==> src/rtl/clause_load_scheduler_if.sv <==
// ---------------------------------------------------------------------------
// clause_load_scheduler_if
// Handshake bundle between the host preload stream, the clause load
// scheduler and the per-engine input buffers.
//
// Signals:
//   host_cla_valid/host_cla/host_cla_ready       host clause stream
//   host_uc_valid/host_uc/host_uc_last/host_uc_ready  host unit-clause stream
//   eng_cla_valid/eng_cla/eng_cla_ready          one-hot clause delivery
//   eng_ptr_valid/eng_ptr                        one-hot tail-pointer strobe
//   eng_uc_valid/eng_uc/eng_uc_ready             unit-clause broadcast
//
// Modports:
//   slave  : the scheduler (consumes host streams, drives engine side)
//   master : the environment (drives host streams, models engine readiness)
// ---------------------------------------------------------------------------
interface clause_load_scheduler_if #(
  parameter int NUM_ENGINE = 4,
  parameter int CLA_LENGTH = 3,
  parameter int LIT_W      = 11,
  parameter int CLQ_DEPTH  = 64,
  parameter int PTR_W      = $clog2(CLQ_DEPTH)
);
  logic                          host_cla_valid;
  logic [CLA_LENGTH*LIT_W-1:0]   host_cla;
  logic                          host_cla_ready;
  logic                          host_uc_valid;
  logic [LIT_W-1:0]              host_uc;
  logic                          host_uc_last;
  logic                          host_uc_ready;
  logic [NUM_ENGINE-1:0]         eng_cla_valid;
  logic [CLA_LENGTH*LIT_W-1:0]   eng_cla;
  logic [NUM_ENGINE-1:0]         eng_cla_ready;
  logic [NUM_ENGINE-1:0]         eng_ptr_valid;
  logic [PTR_W-1:0]              eng_ptr;
  logic                          eng_uc_valid;
  logic [LIT_W-1:0]              eng_uc;
  logic [NUM_ENGINE-1:0]         eng_uc_ready;

  modport slave (
    input  host_cla_valid, host_cla,
    output host_cla_ready,
    input  host_uc_valid, host_uc, host_uc_last,
    output host_uc_ready,
    output eng_cla_valid, eng_cla,
    input  eng_cla_ready,
    output eng_ptr_valid, eng_ptr,
    output eng_uc_valid, eng_uc,
    input  eng_uc_ready
  );

  modport master (
    output host_cla_valid, host_cla,
    input  host_cla_ready,
    output host_uc_valid, host_uc, host_uc_last,
    input  host_uc_ready,
    input  eng_cla_valid, eng_cla,
    output eng_cla_ready,
    input  eng_ptr_valid, eng_ptr,
    input  eng_uc_valid, eng_uc,
    output eng_uc_ready
  );
endinterface

==> src/rtl/clause_load_scheduler.sv <==
// ---------------------------------------------------------------------------
// clause_load_scheduler
// Loads preprocessed CNF data into the per-engine clause queues in three
// phases: clauses dealt round-robin (strict order, no skipping of stalled
// engines), one tail-pointer strobe per engine derived from the fill counts,
// then unit clauses broadcast to every engine simultaneously.
//
// Ports:
//   clock       in   rising-edge clock
//   reset       in   synchronous, active-high reset
//   start       in   begin a load (sampled only while idle)
//   num_clause  in   total clauses of the load, latched on start
//   bus         if   clause_load_scheduler_if.slave (host + engine handshakes)
//   busy        out  high in any state other than idle
//   done        out  one-cycle pulse at load completion
//   error       out  sticky overflow flag, cleared by the next accepted start
//
// Optional build macro:
//   UC_ZERO_FILTER_EN  when defined, a unit clause of literal 0 is accepted
//                      without waiting for the engines and is not forwarded.
// ---------------------------------------------------------------------------
module clause_load_scheduler #(
  parameter int NUM_ENGINE = 4,
  parameter int CLA_LENGTH = 3,
  parameter int LIT_W      = 11,
  parameter int CLQ_DEPTH  = 64,
  parameter int PTR_W      = $clog2(CLQ_DEPTH),
  parameter int CNT_W      = $clog2(NUM_ENGINE*CLQ_DEPTH)+1
) (
  input  logic                  clock,
  input  logic                  reset,
  input  logic                  start,
  input  logic [CNT_W-1:0]      num_clause,
  clause_load_scheduler_if.slave bus,
  output logic                  busy,
  output logic                  done,
  output logic                  error
);

  localparam int IDX_W  = (NUM_ENGINE > 1) ? $clog2(NUM_ENGINE) : 1;
  localparam int FILL_W = PTR_W + 1;  // a full queue holds CLQ_DEPTH entries
  localparam int CLA_W  = CLA_LENGTH * LIT_W;

  localparam logic [IDX_W-1:0]  IDX_LAST = IDX_W'(NUM_ENGINE - 1);
  localparam logic [IDX_W-1:0]  IDX_ONE  = IDX_W'(1);
  localparam logic [FILL_W-1:0] FILL_ONE = FILL_W'(1);
  localparam logic [CNT_W-1:0]  CNT_ONE  = CNT_W'(1);
  localparam logic [CNT_W-1:0]  CNT_MAX  = CNT_W'(NUM_ENGINE * CLQ_DEPTH);

  typedef enum logic [2:0] {
    S_IDLE = 3'd0,
    S_CLA  = 3'd1,
    S_PTR  = 3'd2,
    S_UC   = 3'd3,
    S_DONE = 3'd4
  } state_t;

  state_t              state_r;
  state_t              next_state_s;
  logic [CNT_W-1:0]    num_r;
  logic [CNT_W-1:0]    sent_r;
  logic [IDX_W-1:0]    rr_idx_r;
  logic [IDX_W-1:0]    ptr_idx_r;
  logic [FILL_W-1:0]   fill_r [NUM_ENGINE];
  logic                error_r;

  logic [NUM_ENGINE-1:0] cla_valid_s;
  logic [CLA_W-1:0]      cla_data_s;
  logic                  cla_ready_s;
  logic [NUM_ENGINE-1:0] ptr_valid_s;
  logic [PTR_W-1:0]      ptr_s;
  logic                  uc_valid_s;
  logic [LIT_W-1:0]      uc_data_s;
  logic                  uc_ready_s;
  logic                  busy_s;
  logic                  done_s;
  logic                  cla_xfer_s;
  logic                  cla_last_s;
  logic                  uc_xfer_s;

  assign cla_xfer_s = (state_r == S_CLA) && bus.host_cla_valid && cla_ready_s;
  // sent_r counts completed transfers, so this transfer is the final one
  assign cla_last_s = (sent_r == (num_r - CNT_ONE));
  assign uc_xfer_s  = (state_r == S_UC) && bus.host_uc_valid && uc_ready_s;

  // State register
  always_ff @(posedge clock) begin
    if (reset) begin
      state_r <= S_IDLE;
    end else begin
      state_r <= next_state_s;
    end
  end

  // Next-state logic
  always_comb begin
    next_state_s = state_r;
    case (state_r)
      S_IDLE: begin
        if (start) begin
          if (num_clause > CNT_MAX) begin
            next_state_s = S_DONE;
          end else if (num_clause == '0) begin
            next_state_s = S_PTR;
          end else begin
            next_state_s = S_CLA;
          end
        end else begin
          next_state_s = S_IDLE;
        end
      end
      S_CLA: begin
        if (cla_xfer_s && cla_last_s) begin
          next_state_s = S_PTR;
        end else begin
          next_state_s = S_CLA;
        end
      end
      S_PTR: begin
        if (ptr_idx_r == IDX_LAST) begin
          next_state_s = S_UC;
        end else begin
          next_state_s = S_PTR;
        end
      end
      S_UC: begin
        if (uc_xfer_s && bus.host_uc_last) begin
          next_state_s = S_DONE;
        end else begin
          next_state_s = S_UC;
        end
      end
      S_DONE:  next_state_s = S_IDLE;
      default: next_state_s = S_IDLE;
    endcase
  end

  // Output decode; the clause and UC handshakes pass through combinationally
  always_comb begin
    cla_valid_s = '0;
    cla_data_s  = '0;
    cla_ready_s = 1'b0;
    ptr_valid_s = '0;
    ptr_s       = '0;
    uc_valid_s  = 1'b0;
    uc_data_s   = '0;
    uc_ready_s  = 1'b0;
    busy_s      = 1'b1;
    done_s      = 1'b0;
    case (state_r)
      S_IDLE: begin
        busy_s = 1'b0;
      end
      S_CLA: begin
        cla_data_s            = bus.host_cla;
        cla_valid_s[rr_idx_r] = bus.host_cla_valid;
        cla_ready_s           = bus.eng_cla_ready[rr_idx_r];
      end
      S_PTR: begin
        ptr_valid_s[ptr_idx_r] = 1'b1;
        // Truncation makes a full queue report pointer 0 (wrap)
        ptr_s = fill_r[ptr_idx_r][PTR_W-1:0];
      end
      S_UC: begin
        uc_data_s = bus.host_uc;
`ifdef UC_ZERO_FILTER_EN
        if (bus.host_uc == '0) begin
          uc_valid_s = 1'b0;
          uc_ready_s = 1'b1;
        end else begin
          uc_valid_s = bus.host_uc_valid;
          uc_ready_s = &bus.eng_uc_ready;
        end
`else
        uc_valid_s = bus.host_uc_valid;
        uc_ready_s = &bus.eng_uc_ready;
`endif
      end
      S_DONE: begin
        done_s = 1'b1;
      end
      default: begin
        busy_s = 1'b0;
      end
    endcase
  end

  // Load bookkeeping: clause count, round-robin index, fill counts, error
  always_ff @(posedge clock) begin
    if (reset) begin
      num_r     <= '0;
      sent_r    <= '0;
      rr_idx_r  <= '0;
      ptr_idx_r <= '0;
      error_r   <= 1'b0;
      for (int i = 0; i < NUM_ENGINE; i++) begin
        fill_r[i] <= '0;
      end
    end else begin
      case (state_r)
        S_IDLE: begin
          if (start) begin
            num_r     <= num_clause;
            sent_r    <= '0;
            rr_idx_r  <= '0;
            ptr_idx_r <= '0;
            error_r   <= (num_clause > CNT_MAX);
            for (int i = 0; i < NUM_ENGINE; i++) begin
              fill_r[i] <= '0;
            end
          end
        end
        S_CLA: begin
          if (cla_xfer_s) begin
            fill_r[rr_idx_r] <= fill_r[rr_idx_r] + FILL_ONE;
            rr_idx_r         <= (rr_idx_r == IDX_LAST) ? '0 : (rr_idx_r + IDX_ONE);
            sent_r           <= sent_r + CNT_ONE;
          end
        end
        S_PTR: begin
          ptr_idx_r <= (ptr_idx_r == IDX_LAST) ? '0 : (ptr_idx_r + IDX_ONE);
        end
        default: begin
          num_r <= num_r;
        end
      endcase
    end
  end

  assign bus.eng_cla_valid  = cla_valid_s;
  assign bus.eng_cla        = cla_data_s;
  assign bus.host_cla_ready = cla_ready_s;
  assign bus.eng_ptr_valid  = ptr_valid_s;
  assign bus.eng_ptr        = ptr_s;
  assign bus.eng_uc_valid   = uc_valid_s;
  assign bus.eng_uc         = uc_data_s;
  assign bus.host_uc_ready  = uc_ready_s;
  assign busy               = busy_s;
  assign done               = done_s;
  assign error              = error_r;

endmodule

==> src/flat_wrapper.sv <==
// flat-port wrapper written by rule: the top's interface ports become plain ports
module clause_load_scheduler_flat 
#(
  parameter int NUM_ENGINE = 4,
  parameter int CLA_LENGTH = 3,
  parameter int LIT_W      = 11,
  parameter int CLQ_DEPTH  = 64,
  parameter int PTR_W      = $clog2(CLQ_DEPTH),
  parameter int CNT_W      = $clog2(NUM_ENGINE*CLQ_DEPTH)+1
)
  (clock, reset, start, num_clause, busy, done, error, bus_host_cla_valid, bus_host_cla, bus_host_cla_ready, bus_host_uc_valid, bus_host_uc, bus_host_uc_last, bus_host_uc_ready, bus_eng_cla_valid, bus_eng_cla, bus_eng_cla_ready, bus_eng_ptr_valid, bus_eng_ptr, bus_eng_uc_valid, bus_eng_uc, bus_eng_uc_ready);
  clause_load_scheduler_if #(.NUM_ENGINE(NUM_ENGINE), .CLA_LENGTH(CLA_LENGTH), .LIT_W(LIT_W), .CLQ_DEPTH(CLQ_DEPTH), .PTR_W(PTR_W)) bus_i ();
  input  logic clock;
  input  logic reset;
  input  logic start;
  input  logic [CNT_W-1:0] num_clause;
  output logic busy;
  output logic done;
  output logic error;
  input wire logic [$bits(bus_i.host_cla_valid)-1:0] bus_host_cla_valid;
  input wire logic [$bits(bus_i.host_cla)-1:0] bus_host_cla;
  output wire logic [$bits(bus_i.host_cla_ready)-1:0] bus_host_cla_ready;
  input wire logic [$bits(bus_i.host_uc_valid)-1:0] bus_host_uc_valid;
  input wire logic [$bits(bus_i.host_uc)-1:0] bus_host_uc;
  input wire logic [$bits(bus_i.host_uc_last)-1:0] bus_host_uc_last;
  output wire logic [$bits(bus_i.host_uc_ready)-1:0] bus_host_uc_ready;
  output wire logic [$bits(bus_i.eng_cla_valid)-1:0] bus_eng_cla_valid;
  output wire logic [$bits(bus_i.eng_cla)-1:0] bus_eng_cla;
  input wire logic [$bits(bus_i.eng_cla_ready)-1:0] bus_eng_cla_ready;
  output wire logic [$bits(bus_i.eng_ptr_valid)-1:0] bus_eng_ptr_valid;
  output wire logic [$bits(bus_i.eng_ptr)-1:0] bus_eng_ptr;
  output wire logic [$bits(bus_i.eng_uc_valid)-1:0] bus_eng_uc_valid;
  output wire logic [$bits(bus_i.eng_uc)-1:0] bus_eng_uc;
  input wire logic [$bits(bus_i.eng_uc_ready)-1:0] bus_eng_uc_ready;
  assign bus_i.host_cla_valid = bus_host_cla_valid;
  assign bus_i.host_cla = bus_host_cla;
  assign bus_host_cla_ready = bus_i.host_cla_ready;
  assign bus_i.host_uc_valid = bus_host_uc_valid;
  assign bus_i.host_uc = bus_host_uc;
  assign bus_i.host_uc_last = bus_host_uc_last;
  assign bus_host_uc_ready = bus_i.host_uc_ready;
  assign bus_eng_cla_valid = bus_i.eng_cla_valid;
  assign bus_eng_cla = bus_i.eng_cla;
  assign bus_i.eng_cla_ready = bus_eng_cla_ready;
  assign bus_eng_ptr_valid = bus_i.eng_ptr_valid;
  assign bus_eng_ptr = bus_i.eng_ptr;
  assign bus_eng_uc_valid = bus_i.eng_uc_valid;
  assign bus_eng_uc = bus_i.eng_uc;
  assign bus_i.eng_uc_ready = bus_eng_uc_ready;
  clause_load_scheduler #(.NUM_ENGINE(NUM_ENGINE), .CLA_LENGTH(CLA_LENGTH), .LIT_W(LIT_W), .CLQ_DEPTH(CLQ_DEPTH), .PTR_W(PTR_W), .CNT_W(CNT_W)) u_core (.clock(clock), .reset(reset), .start(start), .num_clause(num_clause), .bus(bus_i), .busy(busy), .done(done), .error(error));
endmodule
==> config.mk <==
export PLATFORM = ihp-sg13g2
export DESIGN_NAME = clause_load_scheduler_flat
export DESIGN_NICKNAME = d
export VERILOG_FILES = /design/src/rtl/clause_load_scheduler_if.sv /design/src/rtl/clause_load_scheduler.sv /design/src/flat_wrapper.sv
export SDC_FILE = /design/constraint.sdc
export NUM_CORES = 1
export LEC_CHECK = 0
export BUFFER_PORTS_ARGS = -buffer_cell sg13g2_buf_2
export CAP_MARGIN = 40
export CORE_ASPECT_RATIO = 1.75
export CORE_MARGIN = 20
export CORE_UTILIZATION = 48
export CTS_BUF_LIST = sg13g2_buf_8
export DETAILED_ROUTE_END_ITERATION = 8
export GPL_TIMING_DRIVEN = 0
export PLACE_DENSITY_LB_ADDON = 0.25
export SLEW_MARGIN = 20
export SYNTH_ARGS = -nofsm -noshare
export SYNTH_HDL_FRONTEND = slang
export SYNTH_SLANG_ARGS = --single-unit
==> constraint.sdc <==
create_clock -name clock -period 1.5 [get_ports clock]
set_clock_uncertainty 0.15 [all_clocks]
set_input_delay 0 -clock clock [delete_from_list [all_inputs] [get_ports clock]]
set_output_delay 0 -clock clock [all_outputs]
set_load 0.1 [all_outputs]
After elaboration in Yosys (flattened, before gate mapping)
Memories as Yosys holds them, arrays and structs flattened. A register that Yosys moved wholly into a read port is not among the register bits.
Cells that the tools add are included.
{"block": "op_classes", "add_sub_neg": 5, "magnitude_cmp": 5, "n_eq_ne": 9, "muxes": 53, "n_bitwise": 5, "n_reduce_logical": 18}
{"operator": "$mux 7", "n": 5}
{"operator": "$mux 33", "n": 1}
{"operator": "$mux 2", "n": 11}
{"operator": "$mux 1", "n": 20}
{"operator": "$mux 9", "n": 2}
{"operator": "$pmux 9 s2", "n": 1}
{"operator": "$pmux 3 s4", "n": 1}
{"operator": "$mux 11", "n": 1}
{"operator": "$add 9x1->9 const B", "n": 1}
{"operator": "$eq 9x9->1", "n": 1}
{"operator": "$gt 9x9->1 const B", "n": 1}
{"operator": "$logic_not 9->1", "n": 1}
{"operator": "$mux 3", "n": 3}
{"operator": "$sub 9x1->9 const B", "n": 1}
{"operator": "$logic_and 1x1->1", "n": 8}
{"operator": "$mux 4", "n": 2}
{"operator": "$pmux 2 s2", "n": 2}
{"operator": "$add 7x1->7 const B", "n": 1}
{"operator": "$reduce_or 7->1", "n": 1}
{"operator": "$eq 3x2->1 const B", "n": 2}
{"operator": "$lt 2x3->1 const B", "n": 2}
{"operator": "$mux 6", "n": 1}
{"operator": "$add 2x1->2 const B", "n": 2}
{"operator": "$and 4x4->4", "n": 1}
{"operator": "other kinds (15)", "n": 23}
{"block": "word_totals", "reg_bits": 26, "mem_bits_rw": 28, "output_inout_bits": 64, "n_memories": 1}
{"name": "u_core.fill_r", "words": 4, "width": 7, "rd": 2, "rd_clocked_by_memory_dff": 2, "wr": 4, "line_no": "clause_load_scheduler.sv:64", "rtl": "logic [FILL_W-1:0] fill_r [NUM_ENGINE];"}

Depth between registers and ports, before layout
Gate-level depths: netlist of the first run.
{"block": "logic_depth", "ltp_word": 10, "depth_mapped": 8}

Least setup slack after synthesis of the first run
No wires, ideal clock.
{"block": "synth_timing", "path_kind": "reg-to-reg", "start": "register u_core.state_r[2]", "end": "register u_core.state_r[0]", "arrival_ns": 1.649, "required_ns": 1.224, "setup_slack_ns": -0.425, "path_stages_with_launch": 6, "path_buffers": 0, "period_less_slack_ns": 1.925, "path_cell_list": "dfrbpq_1 > nor2_1 > nand2_1 > nor3_1 > a221oi_1 > a21oi_1"}
{"block": "synth_between", "elab_chain_cells": 6, "elab_cells_between_ends": 15}
{"item": "start, declared", "line_no": "clause_load_scheduler.sv:58", "rtl": "state_t state_r;"}
{"item": "start signal, assigned", "line_no": "clause_load_scheduler.sv:91", "rtl": "state_r <= next_state_s;"}
{"item": "$eq 3x2->1 / $eq 3x1->1 (equally long branches)"}
{"item": "$mux 1 (tied with other cells)", "line_no": "clause_load_scheduler.sv:150", "rtl": "case (state_r)"}
{"item": "$logic_and 1x1->1 (on tied branches)", "line_no": "clause_load_scheduler.sv:84, clause_load_scheduler.sv:81"}
{"item": "$logic_and 1x1->1 (on tied branches)", "line_no": "clause_load_scheduler.sv:127, clause_load_scheduler.sv:113"}
{"item": "$mux 3 / $mux 2 (equally long branches)", "line_no": "clause_load_scheduler.sv:127, clause_load_scheduler.sv:113"}
{"item": "$pmux 3 s4 (*)", "line_no": "clause_load_scheduler.sv:98", "rtl": "case (state_r)"}
Mark *: on every way between the ends. The rest lies on a longest branch, timed or not.
A chain may end at the register's enable or synchronous reset.

Final worst setup path of the first run
{"block": "layout_timing", "start": "register u_core.rr_idx_r[1]", "end": "register u_core.state_r[1]"}
{"block": "layout_between", "elab_chain_cells": 7}
{"item": "start, declared", "line_no": "clause_load_scheduler.sv:62", "rtl": "logic [IDX_W-1:0] rr_idx_r;"}
{"item": "start signal, assigned", "line_no": "clause_load_scheduler.sv:216", "rtl": "rr_idx_r <= (rr_idx_r == IDX_LAST) ? '0 : (rr_idx_r + IDX_ONE);"}
{"item": "$bmux 1 s2", "line_no": "clause_load_scheduler.sv:157", "rtl": "cla_ready_s = bus.eng_cla_ready[rr_idx_r];"}
{"item": "$mux 1 (implied by the code)", "line_no": "clause_load_scheduler.sv:157"}
{"item": "$mux 1", "line_no": "clause_load_scheduler.sv:150"}
{"item": "$logic_and 1x1->1", "line_no": "clause_load_scheduler.sv:81", "rtl": "assign cla_xfer_s = (state_r == S_CLA) && bus.host_cla_valid && cla_ready_s;"}
{"item": "$logic_and 1x1->1", "line_no": "clause_load_scheduler.sv:113", "rtl": "if (cla_xfer_s && cla_last_s) begin"}
{"item": "$mux 2", "line_no": "clause_load_scheduler.sv:113"}
{"item": "$pmux 3 s4", "line_no": "clause_load_scheduler.sv:98"}
No other way between the ends. The select of a mux whose other input is x is not followed.

==> flow_metrics.py, run 1 <==
metrics = {
    "grt": {
        "grt_max_degree": 9,
        "grt_usage_pct": 10.4,
        "grt_pass1_vias": 3497,
        "antenna_found_initial": 0,
        "grt_overflow": 0,
        "grt_first_pass_wirelength_um": 26400,
    },
    "power": {
        "ir_drop_uv": 9070,
        "power.share.sequential_pct": 58.8,
        "swShare_pct": 21.2,
        "comb_power_share_pct": 17.8,
        "p_leak_uw": 0.269,
        "power_switching_uw": 719,
        "power_density_mw_per_mm2": 372,
        "power_frac_clock_pct": 23.4,
        "p_int_uw": 2680,
    },
    "timing": {
        "hold_viol": 0,
        "post-route-period-util_pct": 108,
        "max_freq_mhz": 619,
        "drv_fanout": 0,
        "relSlewSlack_pct": 83.9,
        "min_period_ps": 1620,
        "tightest_slew_ps": 404,
        "drv_slew": 0,
        "tns_ps": -1730,
        "rsz0062_at_grt": "yes",
        "setup_viol": 35,
        "fin_ws_ps": -117,
    },
    "yosys": {
        "syn_area_mm2": 0.00606,
        "syn_avg_cell_area_um2": 16.0,
        "synth_seq_cells": 54,
        "synth_warnings": 1,
        "ys_types": 34,
        "netlist_instances": 378,
        "ys_seq_area_share_pct": 43.7,
    },
    "floorplanning": {
        "die_area_mm2": 0.0236,
        "taps": 0,
        "start_util_pct": 49.9,
        "fp.dieW_um": 125,
        "pin_count": 131,
        "die_y_um": 189,
        "row_count": 38,
        "core_area_mm2": 0.0121,
    },
    "run_status": {
        "outcome": "complete, but fails checks",
        "failed_checks": "negative setup slack",
    },
    "layout": {
        "final_area_mm2": 0.00914,
        "drive_gt1_share_pct": 31.2,
        "nNetsFinal": 693,
        "fin_cells": 626,
        "layout_common_cells": "buf_2 (105), tiehi (54), dfrbpq_1 (53)",
        "fillCellCount": 515,
        "area_delta_synth_final_pct": 50.9,
        "seqCellArea_mm2": 0.00265,
        "diodes": 0,
        "multi_input_area_mm2": 0.00318,
        "layout_commonest_cell": "buf_2",
    },
    "critical_path": {
        "crit_arrival_ps": 1520,
        "slowest_stage": "dfrbpq_2",
        "path_delay_family": "buffers and inverters",
        "cp_max_fo": 5,
        "path_common_cell": "nand4_1",
        "r2r_setup_slack_ps": -120,
        "cp-start-kind": "flip-flop",
        "r2r_end": "u_core.state_r[1]$_SDFF_PP0_",
        "critPathLaunch": "u_core.rr_idx_r[1]$_SDFFE_PP0P_",
        "path_buf_inv": 4,
        "cp_num_cells": 10,
        "reg2reg_depth": 10,
        "required_ps": 1410,
        "rr_startpoint": "u_core.rr_idx_r[1]$_SDFFE_PP0P_",
        "worstPathCellList": "buf_16 -> mux4_1 -> nand4_1 -> buf_4 -> buf_8 -> a221oi_1 -> nand4_1 -> buf_2 -> o21ai_1 -> nor2b_2",
        "endpoint_kind": "flip-flop",
        "max_stage_delay_ps": 210,
        "worstSetupPathType": "flip-flop to flip-flop",
        "cp-endpoint": "u_core.state_r[1]$_SDFF_PP0_",
    },
    "drt": {
        "first_pass_iters": 4,
        "wire_per_inst_um": 29.9,
        "wl_metal2_um": 12000,
        "antenna_left": 0,
        "drt_first_iter_violations": 273,
        "wl_metal3_um": 5260,
        "wl_metal4_um": 1420,
        "routed_wl_um": 18700,
        "drc": 0,
        "via_per_inst": 6.09,
        "num_vias": 3810,
    },
    "clocking": {
        "root_buffer": "buf_8",
        "cts_buffers": 9,
        "clk_pin_slew_ps": 30,
        "cts_tree": "built",
        "clock_latency_ps": 180,
        "htree_levels": 3,
        "cts_max_path_buffers": 2,
        "clkSinkCount": 54,
    },
    "placed_design": {
        "preCtsSetupSlack_ps": -541,
        "place_congestion": 0.554,
        "dp_hpwl_um": 13800,
        "place_area_mm2": 0.00777,
        "dp.cells": 579,
        "port_buffers": 129,
    },
    "min_path": {
        "min_path_type": "input pin to flip-flop",
    },
    "flow_run": {
        "maxCapViolCount": 0,
    },
}
-- worst reg2reg max path, stage by stage, from the launching register on --
cell,delay [ps]
dfrbpq_2,210
buf_16,80
mux4_1,210
nand4_1,120
buf_4,120
buf_8,80
a221oi_1,90
nand4_1,120
buf_2,120
o21ai_1,90
nor2b_2,120
-- through the flow --
step           utilization [%]  hold slack, ps  total power (uW)
2_1_floorplan                -           -44.2              2350
3_3_place_gp              62.9            27.0              2480
3_5_place_dp              64.0            32.5              2500
4_1_cts                   73.2            27.8              3370
5_1_grt                   75.3            57.0              3480
6_report                  75.3            57.2              3400
-- cell usage after synthesis --
master    number  area (um^2)
or3_2          1         14.5
nand2_2        1         10.9
or4_1          1         14.5
mux2_1         1         18.1
and3_1         2         25.4
nand3_1       36          327
or4_2          2         32.7
or3_1          1         12.7
nor2_1        25          181
mux4_1        13          495
tiehi          1         7.26
dfrbpq_1      54         2650
o21ai_1       33          299
a221oi_1       3         43.5
nor4_1         5         54.4
inv_1          9         49.0
nor2b_1       14          127
nand2b_1       4         36.3
a21oi_1       19          172
or2_1          2         18.1
buf_1         17          123
xnor2_1        9          131
buf_2          5         45.4
a22oi_1        2         21.7
a21o_1         2         25.4
and2_1        50          454
nand2_1       33          240
nand3b_1       1         12.7
nor3_1        11         99.8
mux2_2         1         20.0
xor2_1        10          145
buf_4          3         43.5
buf_16         1         45.4
nand4_1        6         65.3
-- timing repair --
item / 4_1_cts / 5_1_grt
gates resized for setup: 98 / 33
pin swaps: 18 / 9
setup buffers: 24 / 11
hold buffers: 13 / 0
endpoints found under the hold margin: 12 / 0
endpoints found under the setup margin: 87 / 88
-- how the worst min path moves through the flow --
stage / depth (start not counted) / endpoint / slack [ps] / start
2_1_floorplan: 2 / u_core.num_r[0]$_SDFFE_PP0P_ / -40 / num_clause[0]
3_3_place_gp: 3 / u_core.num_r[6]$_SDFFE_PP0P_ / 30 / num_clause[6]
3_5_place_dp: 3 / u_core.num_r[5]$_SDFFE_PP0P_ / 30 / num_clause[5]
4_1_cts: 4 / u_core.ptr_idx_r[0]$_SDFFE_PP0P_ / 30 / start
5_1_grt: 3 / u_core.num_r[5]$_SDFFE_PP0P_ / 60 / reset
6_report: 3 / u_core.num_r[5]$_SDFFE_PP0P_ / 60 / reset
-- power groups by stage --
stage	Combinational, uW	Clock (uW)	Sequential [uW]
6_report	605	796	2000
5_1_grt	636	851	2000
4_1_cts	567	809	2000
3_5_place_dp	488	0	2020
3_3_place_gp	465	0	2010
2_1_floorplan	334	0	2020
-- metal layers --
metal | up-vias | global-route usage, % | share of wire (%)
Metal1 | 1810 | - | -
Metal2 | 1821 | 32.4 | 64
Metal3 | 179 | 10.7 | 28
Metal4 | 0 | 1.47 | 7.6
Metal5 | - | 0 | 0
-- sequential cells by signal (all words and copies together) (netlist names), named ones only --
name / cells
u_core.sent_r: 9
u_core.rr_idx_r: 2
u_core.num_r: 9
u_core.state_r: 3
u_core.error: 1
u_core.fill_r: 24
u_core.ptr_idx_r: 2
-- layout make-up --
type,count,share of cell area (%)
timing repair buffer,189,27.1
tie,54,4.29
inverter,9,0.556
buffer,21,1.95
sequential,54,29.0
multi-input combinational,288,34.8
clock inverter,2,0.119
clock buffer,9,2.32
-- cells by family (layout without fill, tap and decap cells) --
family,count (synthesis),after routing,synth area share (%)
and+or+nand+nor,195,195,28.5
AOI/OAI and AO/OA,59,59,9.29
DFF,54,54,43.7
buffers and inverters,35,230,5.06
xor gates and xnor gates,19,19,4.55
muxes,15,15,8.81
other,1,54,0.120
(Power assumes the default switching activity.)
==> run 2: changes to the inputs <==
--- a/config.mk
+++ b/config.mk
@@ -5,6 +5,7 @@
 export SDC_FILE = /design/constraint.sdc
 export NUM_CORES = 1
 export LEC_CHECK = 0
+export ABC_AREA = 1
 export BUFFER_PORTS_ARGS = -buffer_cell sg13g2_buf_2
 export CAP_MARGIN = 40
 export CORE_ASPECT_RATIO = 1.75
==> flow_metrics.py, run 2 <==
metrics = {
    "yosys": {
        "ys_seq_area_share_pct": 42.7,
        "synth_common_cells": "nand2_1 (80), o21ai_1 (61), dfrbpq_1 (54), inv_1 (54), nor2b_1 (51)",
        "synth_warnings": 1,
        "yosysTopAreaCell": "dfrbpq_1",
        "synth_top_area_share_pct": 42.7,
        "ys_types": 28,
        "syn_avg_cell_area_um2": 12.9,
        "synth-main-ff-cell": "dfrbpq_1",
        "netlist_instances": 479,
        "syn_area_mm2": 0.00620,
        "synth_area_leaders": "dfrbpq_1 (43%), nand2_1 (9.4%), o21ai_1 (8.9%)",
        "yosysMostFrequentCell": "nand2_1",
        "synth_seq_cells": 54,
    },
    "drt": {
        "routed_wl_um": 18000,
        "wire_per_inst_um": 24.7,
        "drc": 0,
        "antenna_left": 0,
        "drt_first_iter_violations": 349,
        "num_vias": 4022,
        "wl_metal3_um": 5840,
        "wl_metal2_um": 11000,
        "wl_metal4_um": 1220,
        "via_per_inst": 5.52,
        "first_pass_iters": 5,
    },
    "power": {
        "ir_drop_uv": 5010,
        "power_density_mw_per_mm2": 371,
        "p_leak_uw": 0.288,
    },
    "floorplanning": {
        "core_area_mm2": 0.0126,
        "start_util_pct": 49.2,
        "die_area_mm2": 0.0240,
        "pin_count": 131,
        "taps": 0,
        "row_count": 39,
        "die_y_um": 190,
        "fp.dieW_um": 126,
    },
    "critical_path": {
        "path_common_cell": "nand2_1",
        "path_buf_inv": 4,
        "worstSetupPathType": "flip-flop to flip-flop",
        "reg2reg_depth": 9,
        "cp_max_fo": 8,
        "worstPathCellList": "buf_8 -> inv_2 -> nand2_1 -> a22oi_1 -> buf_4 -> buf_1 -> xor2_1 -> nand2_1 -> o21ai_1",
        "path_delay_family": "buffers and inverters",
        "r2r_setup_slack_ps": -20,
        "max_stage_delay_ps": 250,
        "r2r_end": "u_core.fill_r[0][1]$_SDFFCE_PN0P_",
        "slowest_stage": "xor2_1",
        "required_ps": 1390,
        "crit_arrival_ps": 1400,
        "endpoint_kind": "flip-flop",
        "cp-start-kind": "flip-flop",
    },
    "timing": {
        "hold_viol": 0,
        "drv_slew": 0,
        "fin_ws_ps": -18.5,
        "rsz0062_at_grt": "yes",
        "relSlewSlack_pct": 89.2,
        "tns_ps": -18.5,
        "post-route-period-util_pct": 101,
        "drv_fanout": 0,
        "whs_ps": 33.0,
        "setup_viol": 1,
        "tightest_slew_ps": 271,
        "max_freq_mhz": 659,
        "min_period_ps": 1520,
    },
    "clocking": {
        "clock_latency_ps": 180,
        "root_buffer": "buf_8",
        "htree_levels": 3,
        "clk_pin_slew_ps": 30,
        "cts_tree": "built",
        "clkSinkCount": 54,
        "cts_max_path_buffers": 2,
        "cts_buffers": 9,
    },
    "grt": {
        "grt_usage_pct": 9.60,
        "grt_pass1_vias": 3593,
        "grt_overflow": 0,
        "antenna_found_initial": 0,
        "grt_max_degree": 11,
        "grt_first_pass_wirelength_um": 25200,
    },
    "min_path": {
        "min_from": "bus_host_cla_valid",
        "min_path_type": "input pin to flip-flop",
        "holdPathStages": 6,
    },
    "layout": {
        "layout_commonest_cell": "buf_2",
        "drive_gt1_share_pct": 30.7,
        "reg.largest.list": "u_core.fill_r (24), u_core.num_r (9), u_core.sent_r (9)",
        "diodes": 0,
        "nNetsFinal": 796,
        "largest_register": "u_core.fill_r",
        "area_delta_synth_final_pct": 47.2,
        "final_area_mm2": 0.00912,
        "layout_common_cells": "buf_2 (114), nand2_1 (71), o21ai_1 (61)",
        "largest_reg_flops": 24,
    },
    "placed_design": {
        "dp_hpwl_um": 13400,
        "place_congestion": 0.622,
        "place_area_mm2": 0.00787,
        "preCtsSetupSlack_ps": -303,
        "port_buffers": 129,
    },
    "run_status": {
        "outcome": "complete, but fails checks",
        "failed_checks": "negative setup slack",
    },
    "flow_run": {
        "maxCapViolCount": 0,
    },
}
## run 2: cell count changes after synthesis, moves of 6 or more
cell / change
and2_1: -48
xor2_1: -6
o21ai_1: +28
inv_1: +45
a21oi_1: +30
nand2_1: +47
nor2b_1: +37
nor2_1: +11
nand3_1: -20
nor2_2: +9
mux4_1: -13
buf_1: -6
## run 2: cells by family (layout without fill, tap and decap cells)
logic type / Yosys count / count (layout) / share of synthesized area [%]
xor+xnor: 9 / 9 / 2.11
compound gates: 114 / 114 / 16.8
flops: 54 / 54 / 42.7
other cells: 1 / 54 / 0.117
buf+inv: 81 / 278 / 8.69
simple gates: 220 / 220 / 29.6
## run 2: where the power goes
part | internal, uW | switching, uW
registers | 1990 | 14.9
clock network | 446 | 341
logic | 230 | 369
total | 2660 | 725
## run 2: layout make-up
type | count | area [um^2]
Timing Repair Buffer | 188 | 2130
Buffer | 15 | 160
Sequential cell | 54 | 2660
Tie cell | 54 | 392
Clock buffer | 9 | 212
Multi-Input combinational cell | 343 | 3150
Inverter | 64 | 414
Clock inverter | 2 | 10.9
Fill cell | 595 | 3470
## run 2: how the worst max path moves through the flow
stage / endpoint / slack [ps] / depth (start not counted)
floorplan: u_core.state_r[0]$_SDFF_PP0_ / -9 / 7
global placement: u_core.state_r[0]$_SDFF_PP0_ / -60 / 9
detailed placement: u_core.fill_r[2][5]$_SDFFCE_PN0P_ / -300 / 11
CTS: u_core.state_r[0]$_SDFF_PP0_ / 4 / 10
global route: u_core.fill_r[3][3]$_SDFFCE_PN0P_ / -70 / 13
finish: u_core.fill_r[0][1]$_SDFFCE_PN0P_ / -20 / 9
## run 2: stage by stage
step | utilization (%) | total power [uW] | cells
after global placement | 61.9 | 2490 | 661
after detailed placement | 62.5 | 2500 | 672
after CTS | 67.8 | 3340 | 703
final | 72.4 | 3390 | 729
after global routing | 72.4 | 3510 | 729
after floorplan | - | 2360 | 532
## run 2: repair_timing
action	4_1_cts	5_1_grt
resized for setup	32	75
setup buffers	8	25
endpoints found under the hold margin	15	0
hold buffers	13	0
gates cloned	0	0
endpoints found under the setup margin	57	60
pin swaps	5	22
## run 2: metal layers
layer   vias up  global-route usage (%)  share of wire, %
Metal1     2035                       -                 -
Metal2     1798                    29.5                61
Metal3      189                    11.1                32
Metal4        0                   0.195               6.8
Metal5        -                       0                 0
## run 2: worst register-to-register path, stage by stage (launching register included)
cell      delay, ps
dfrbpq_2        190
buf_8            90
inv_2            80
nand2_1          90
a22oi_1         110
buf_4           130
buf_1            80
xor2_1          250
nand2_1         140
o21ai_1          80
==> run 3: changes to the inputs <==
--- a/config.mk
+++ b/config.mk
@@ -15,6 +15,7 @@
 export DETAILED_ROUTE_END_ITERATION = 8
 export GPL_TIMING_DRIVEN = 0
 export PLACE_DENSITY_LB_ADDON = 0.25
+export REMOVE_ABC_BUFFERS = 1
 export SLEW_MARGIN = 20
 export SYNTH_ARGS = -nofsm -noshare
 export SYNTH_HDL_FRONTEND = slang
==> flow_metrics.py, run 3 (synthesis results as in run 2) <==
metrics = {
    "floorplanning": {
        "die_y_um": 190,
        "core_area_mm2": 0.0126,
        "pin_count": 131,
        "fp.dieW_um": 126,
        "die_area_mm2": 0.0240,
        "start_util_pct": 49.2,
        "taps": 0,
        "row_count": 39,
    },
    "drt": {
        "drc": 0,
        "routed_wl_um": 16900,
        "via_per_inst": 5.49,
        "num_vias": 3971,
        "drt_first_iter_violations": 301,
        "wire_per_inst_um": 23.4,
        "antenna_left": 0,
        "first_pass_iters": 5,
    },
    "timing": {
        "post-route-period-util_pct": 100,
        "tns_ps": -5.17,
        "tightest_slew_ps": 256,
        "max_freq_mhz": 664,
        "drv_slew": 0,
        "hold_viol": 0,
        "relSlewSlack_pct": 89.8,
        "setup_viol": 1,
        "fin_ws_ps": -5.17,
        "drv_fanout": 0,
        "min_period_ps": 1510,
        "rsz0062_at_grt": "yes",
    },
    "layout": {
        "largest_reg_flops": 24,
        "final_area_mm2": 0.00890,
        "fin_util_pct": 70.6,
        "nNetsFinal": 790,
        "fin_cells": 723,
        "reg.largest.list": "u_core.fill_r (24), u_core.num_r (9), u_core.sent_r (9)",
        "diodes": 0,
        "layout_common_cells": "buf_2 (115), nand2_1 (69), o21ai_1 (61)",
        "layout_commonest_cell": "buf_2",
        "drive_gt1_share_pct": 28.9,
        "largest_register": "u_core.fill_r",
        "area_delta_synth_final_pct": 43.5,
    },
    "run_status": {
        "outcome": "complete, but fails checks",
        "failed_checks": "negative setup slack",
    },
    "power": {
        "p_leak_uw": 0.291,
        "power_density_mw_per_mm2": 380,
        "ir_drop_uv": 3820,
    },
    "critical_path": {
        "endpoint_kind": "flip-flop",
        "max_stage_delay_ps": 200,
        "critPathLaunch": "u_core.state_r[0]$_SDFF_PP0_",
        "rr_startpoint": "u_core.state_r[0]$_SDFF_PP0_",
        "reg2reg_depth": 9,
        "worstPathCellList": "inv_2 -> nor3_2 -> nand2_2 -> nor2_2 -> buf_8 -> nand3_1 -> nor3_1 -> nand3_1 -> a21oi_1",
        "cp-endpoint": "u_core.state_r[1]$_SDFF_PP0_",
        "cp-start-kind": "flip-flop",
        "path_common_cell": "nand3_1",
        "slowest_stage": "nand3_1",
        "r2r_setup_slack_ps": -5,
        "worstSetupPathType": "flip-flop to flip-flop",
        "crit_arrival_ps": 1400,
        "required_ps": 1390,
        "cp_max_fo": 6,
        "r2r_end": "u_core.state_r[1]$_SDFF_PP0_",
    },
    "placed_design": {
        "place_congestion": 0.647,
        "place_area_mm2": 0.00776,
        "dp.cells": 666,
        "dp_hpwl_um": 12600,
        "port_buffers": 130,
    },
    "min_path": {
        "min_from": "bus_host_cla_valid",
        "min_path_type": "input pin to flip-flop",
    },
    "grt": {
        "grt_overflow": 0,
        "antenna_found_initial": 0,
        "grt_usage_pct": 9.07,
        "grt_first_pass_wirelength_um": 23900,
        "grt_max_degree": 9,
        "grt_pass1_vias": 3561,
    },
    "clocking": {
        "cts_buffers": 9,
        "root_buffer": "buf_8",
        "clk_pin_slew_ps": 30,
        "cts_tree": "built",
        "clock_latency_ps": 180,
        "cts_max_path_buffers": 2,
        "clkSinkCount": 54,
        "htree_levels": 3,
    },
    "flow_run": {
        "maxCapViolCount": 0,
    },
}
[run 3: final cells by class]
cell class	instances	area (um^2)
fillers	628	3700
multi-input cells	343	3100
flip-flops and latches	54	2650
repair buffers	197	2130
inverters	64	403
tie cells	54	392
clock buffers	9	212
clock inverters	2	10.9
[run 3: critical path, delay by kind of cell (launching register included)]
kind | cells | cell delay, ps
flip-flops | 1 | 190
AND/OR/NAND/NOR | 6 | 790
buffers and inverters | 2 | 120
AO/OA/AOI/OAI | 1 | 120
[run 3: where the power goes]
part	internal, uW	total (uW)	switching [uW]
Sequential	1990	2000	13.7
Combinational	217	578	361
Clock	446	801	355
Total	2650	3380	729
[run 3: metal layers]
layer   wire length, um  global-route usage, %
Metal5               27                      0
Metal4             1070                  0.117
Metal3             6620                   12.4
Metal2             9220                   25.4
[run 3: through the flow]
step	total power [uW]	hold WS, ps	setup WS (ps)
finish	3380	48.5	-5.17
global route	3480	55.0	-82.7
CTS	3340	38.4	0.679
detailed placement	2500	2.91	-473
global placement	2480	51.2	-647
floorplan	2350	-97.3	-576
[run 3: what timing repair did]
action | CTS | global route
hold endpoints to repair | 14 | 0
setup buffers | 8 | 23
pin swaps | 6 | 17
gates resized for setup | 15 | 66
endpoints found under the setup margin | 37 | 62
hold buffers | 18 | 0
[run 3: how the worst min path moves through the flow]
stage	to	slack, ps	cells after the start
CTS	u_core.rr_idx_r[0]$_SDFFE_PP0P_	40	6
floorplan	flip-flop	-100	1
global route	u_core.rr_idx_r[0]$_SDFFE_PP0P_	60	6
global placement	u_core.state_r[2]$_SDFF_PP0_	50	3
finish	u_core.rr_idx_r[0]$_SDFFE_PP0P_	50	6
detailed placement	u_core.ptr_idx_r[0]$_SDFFE_PP0P_	3	2
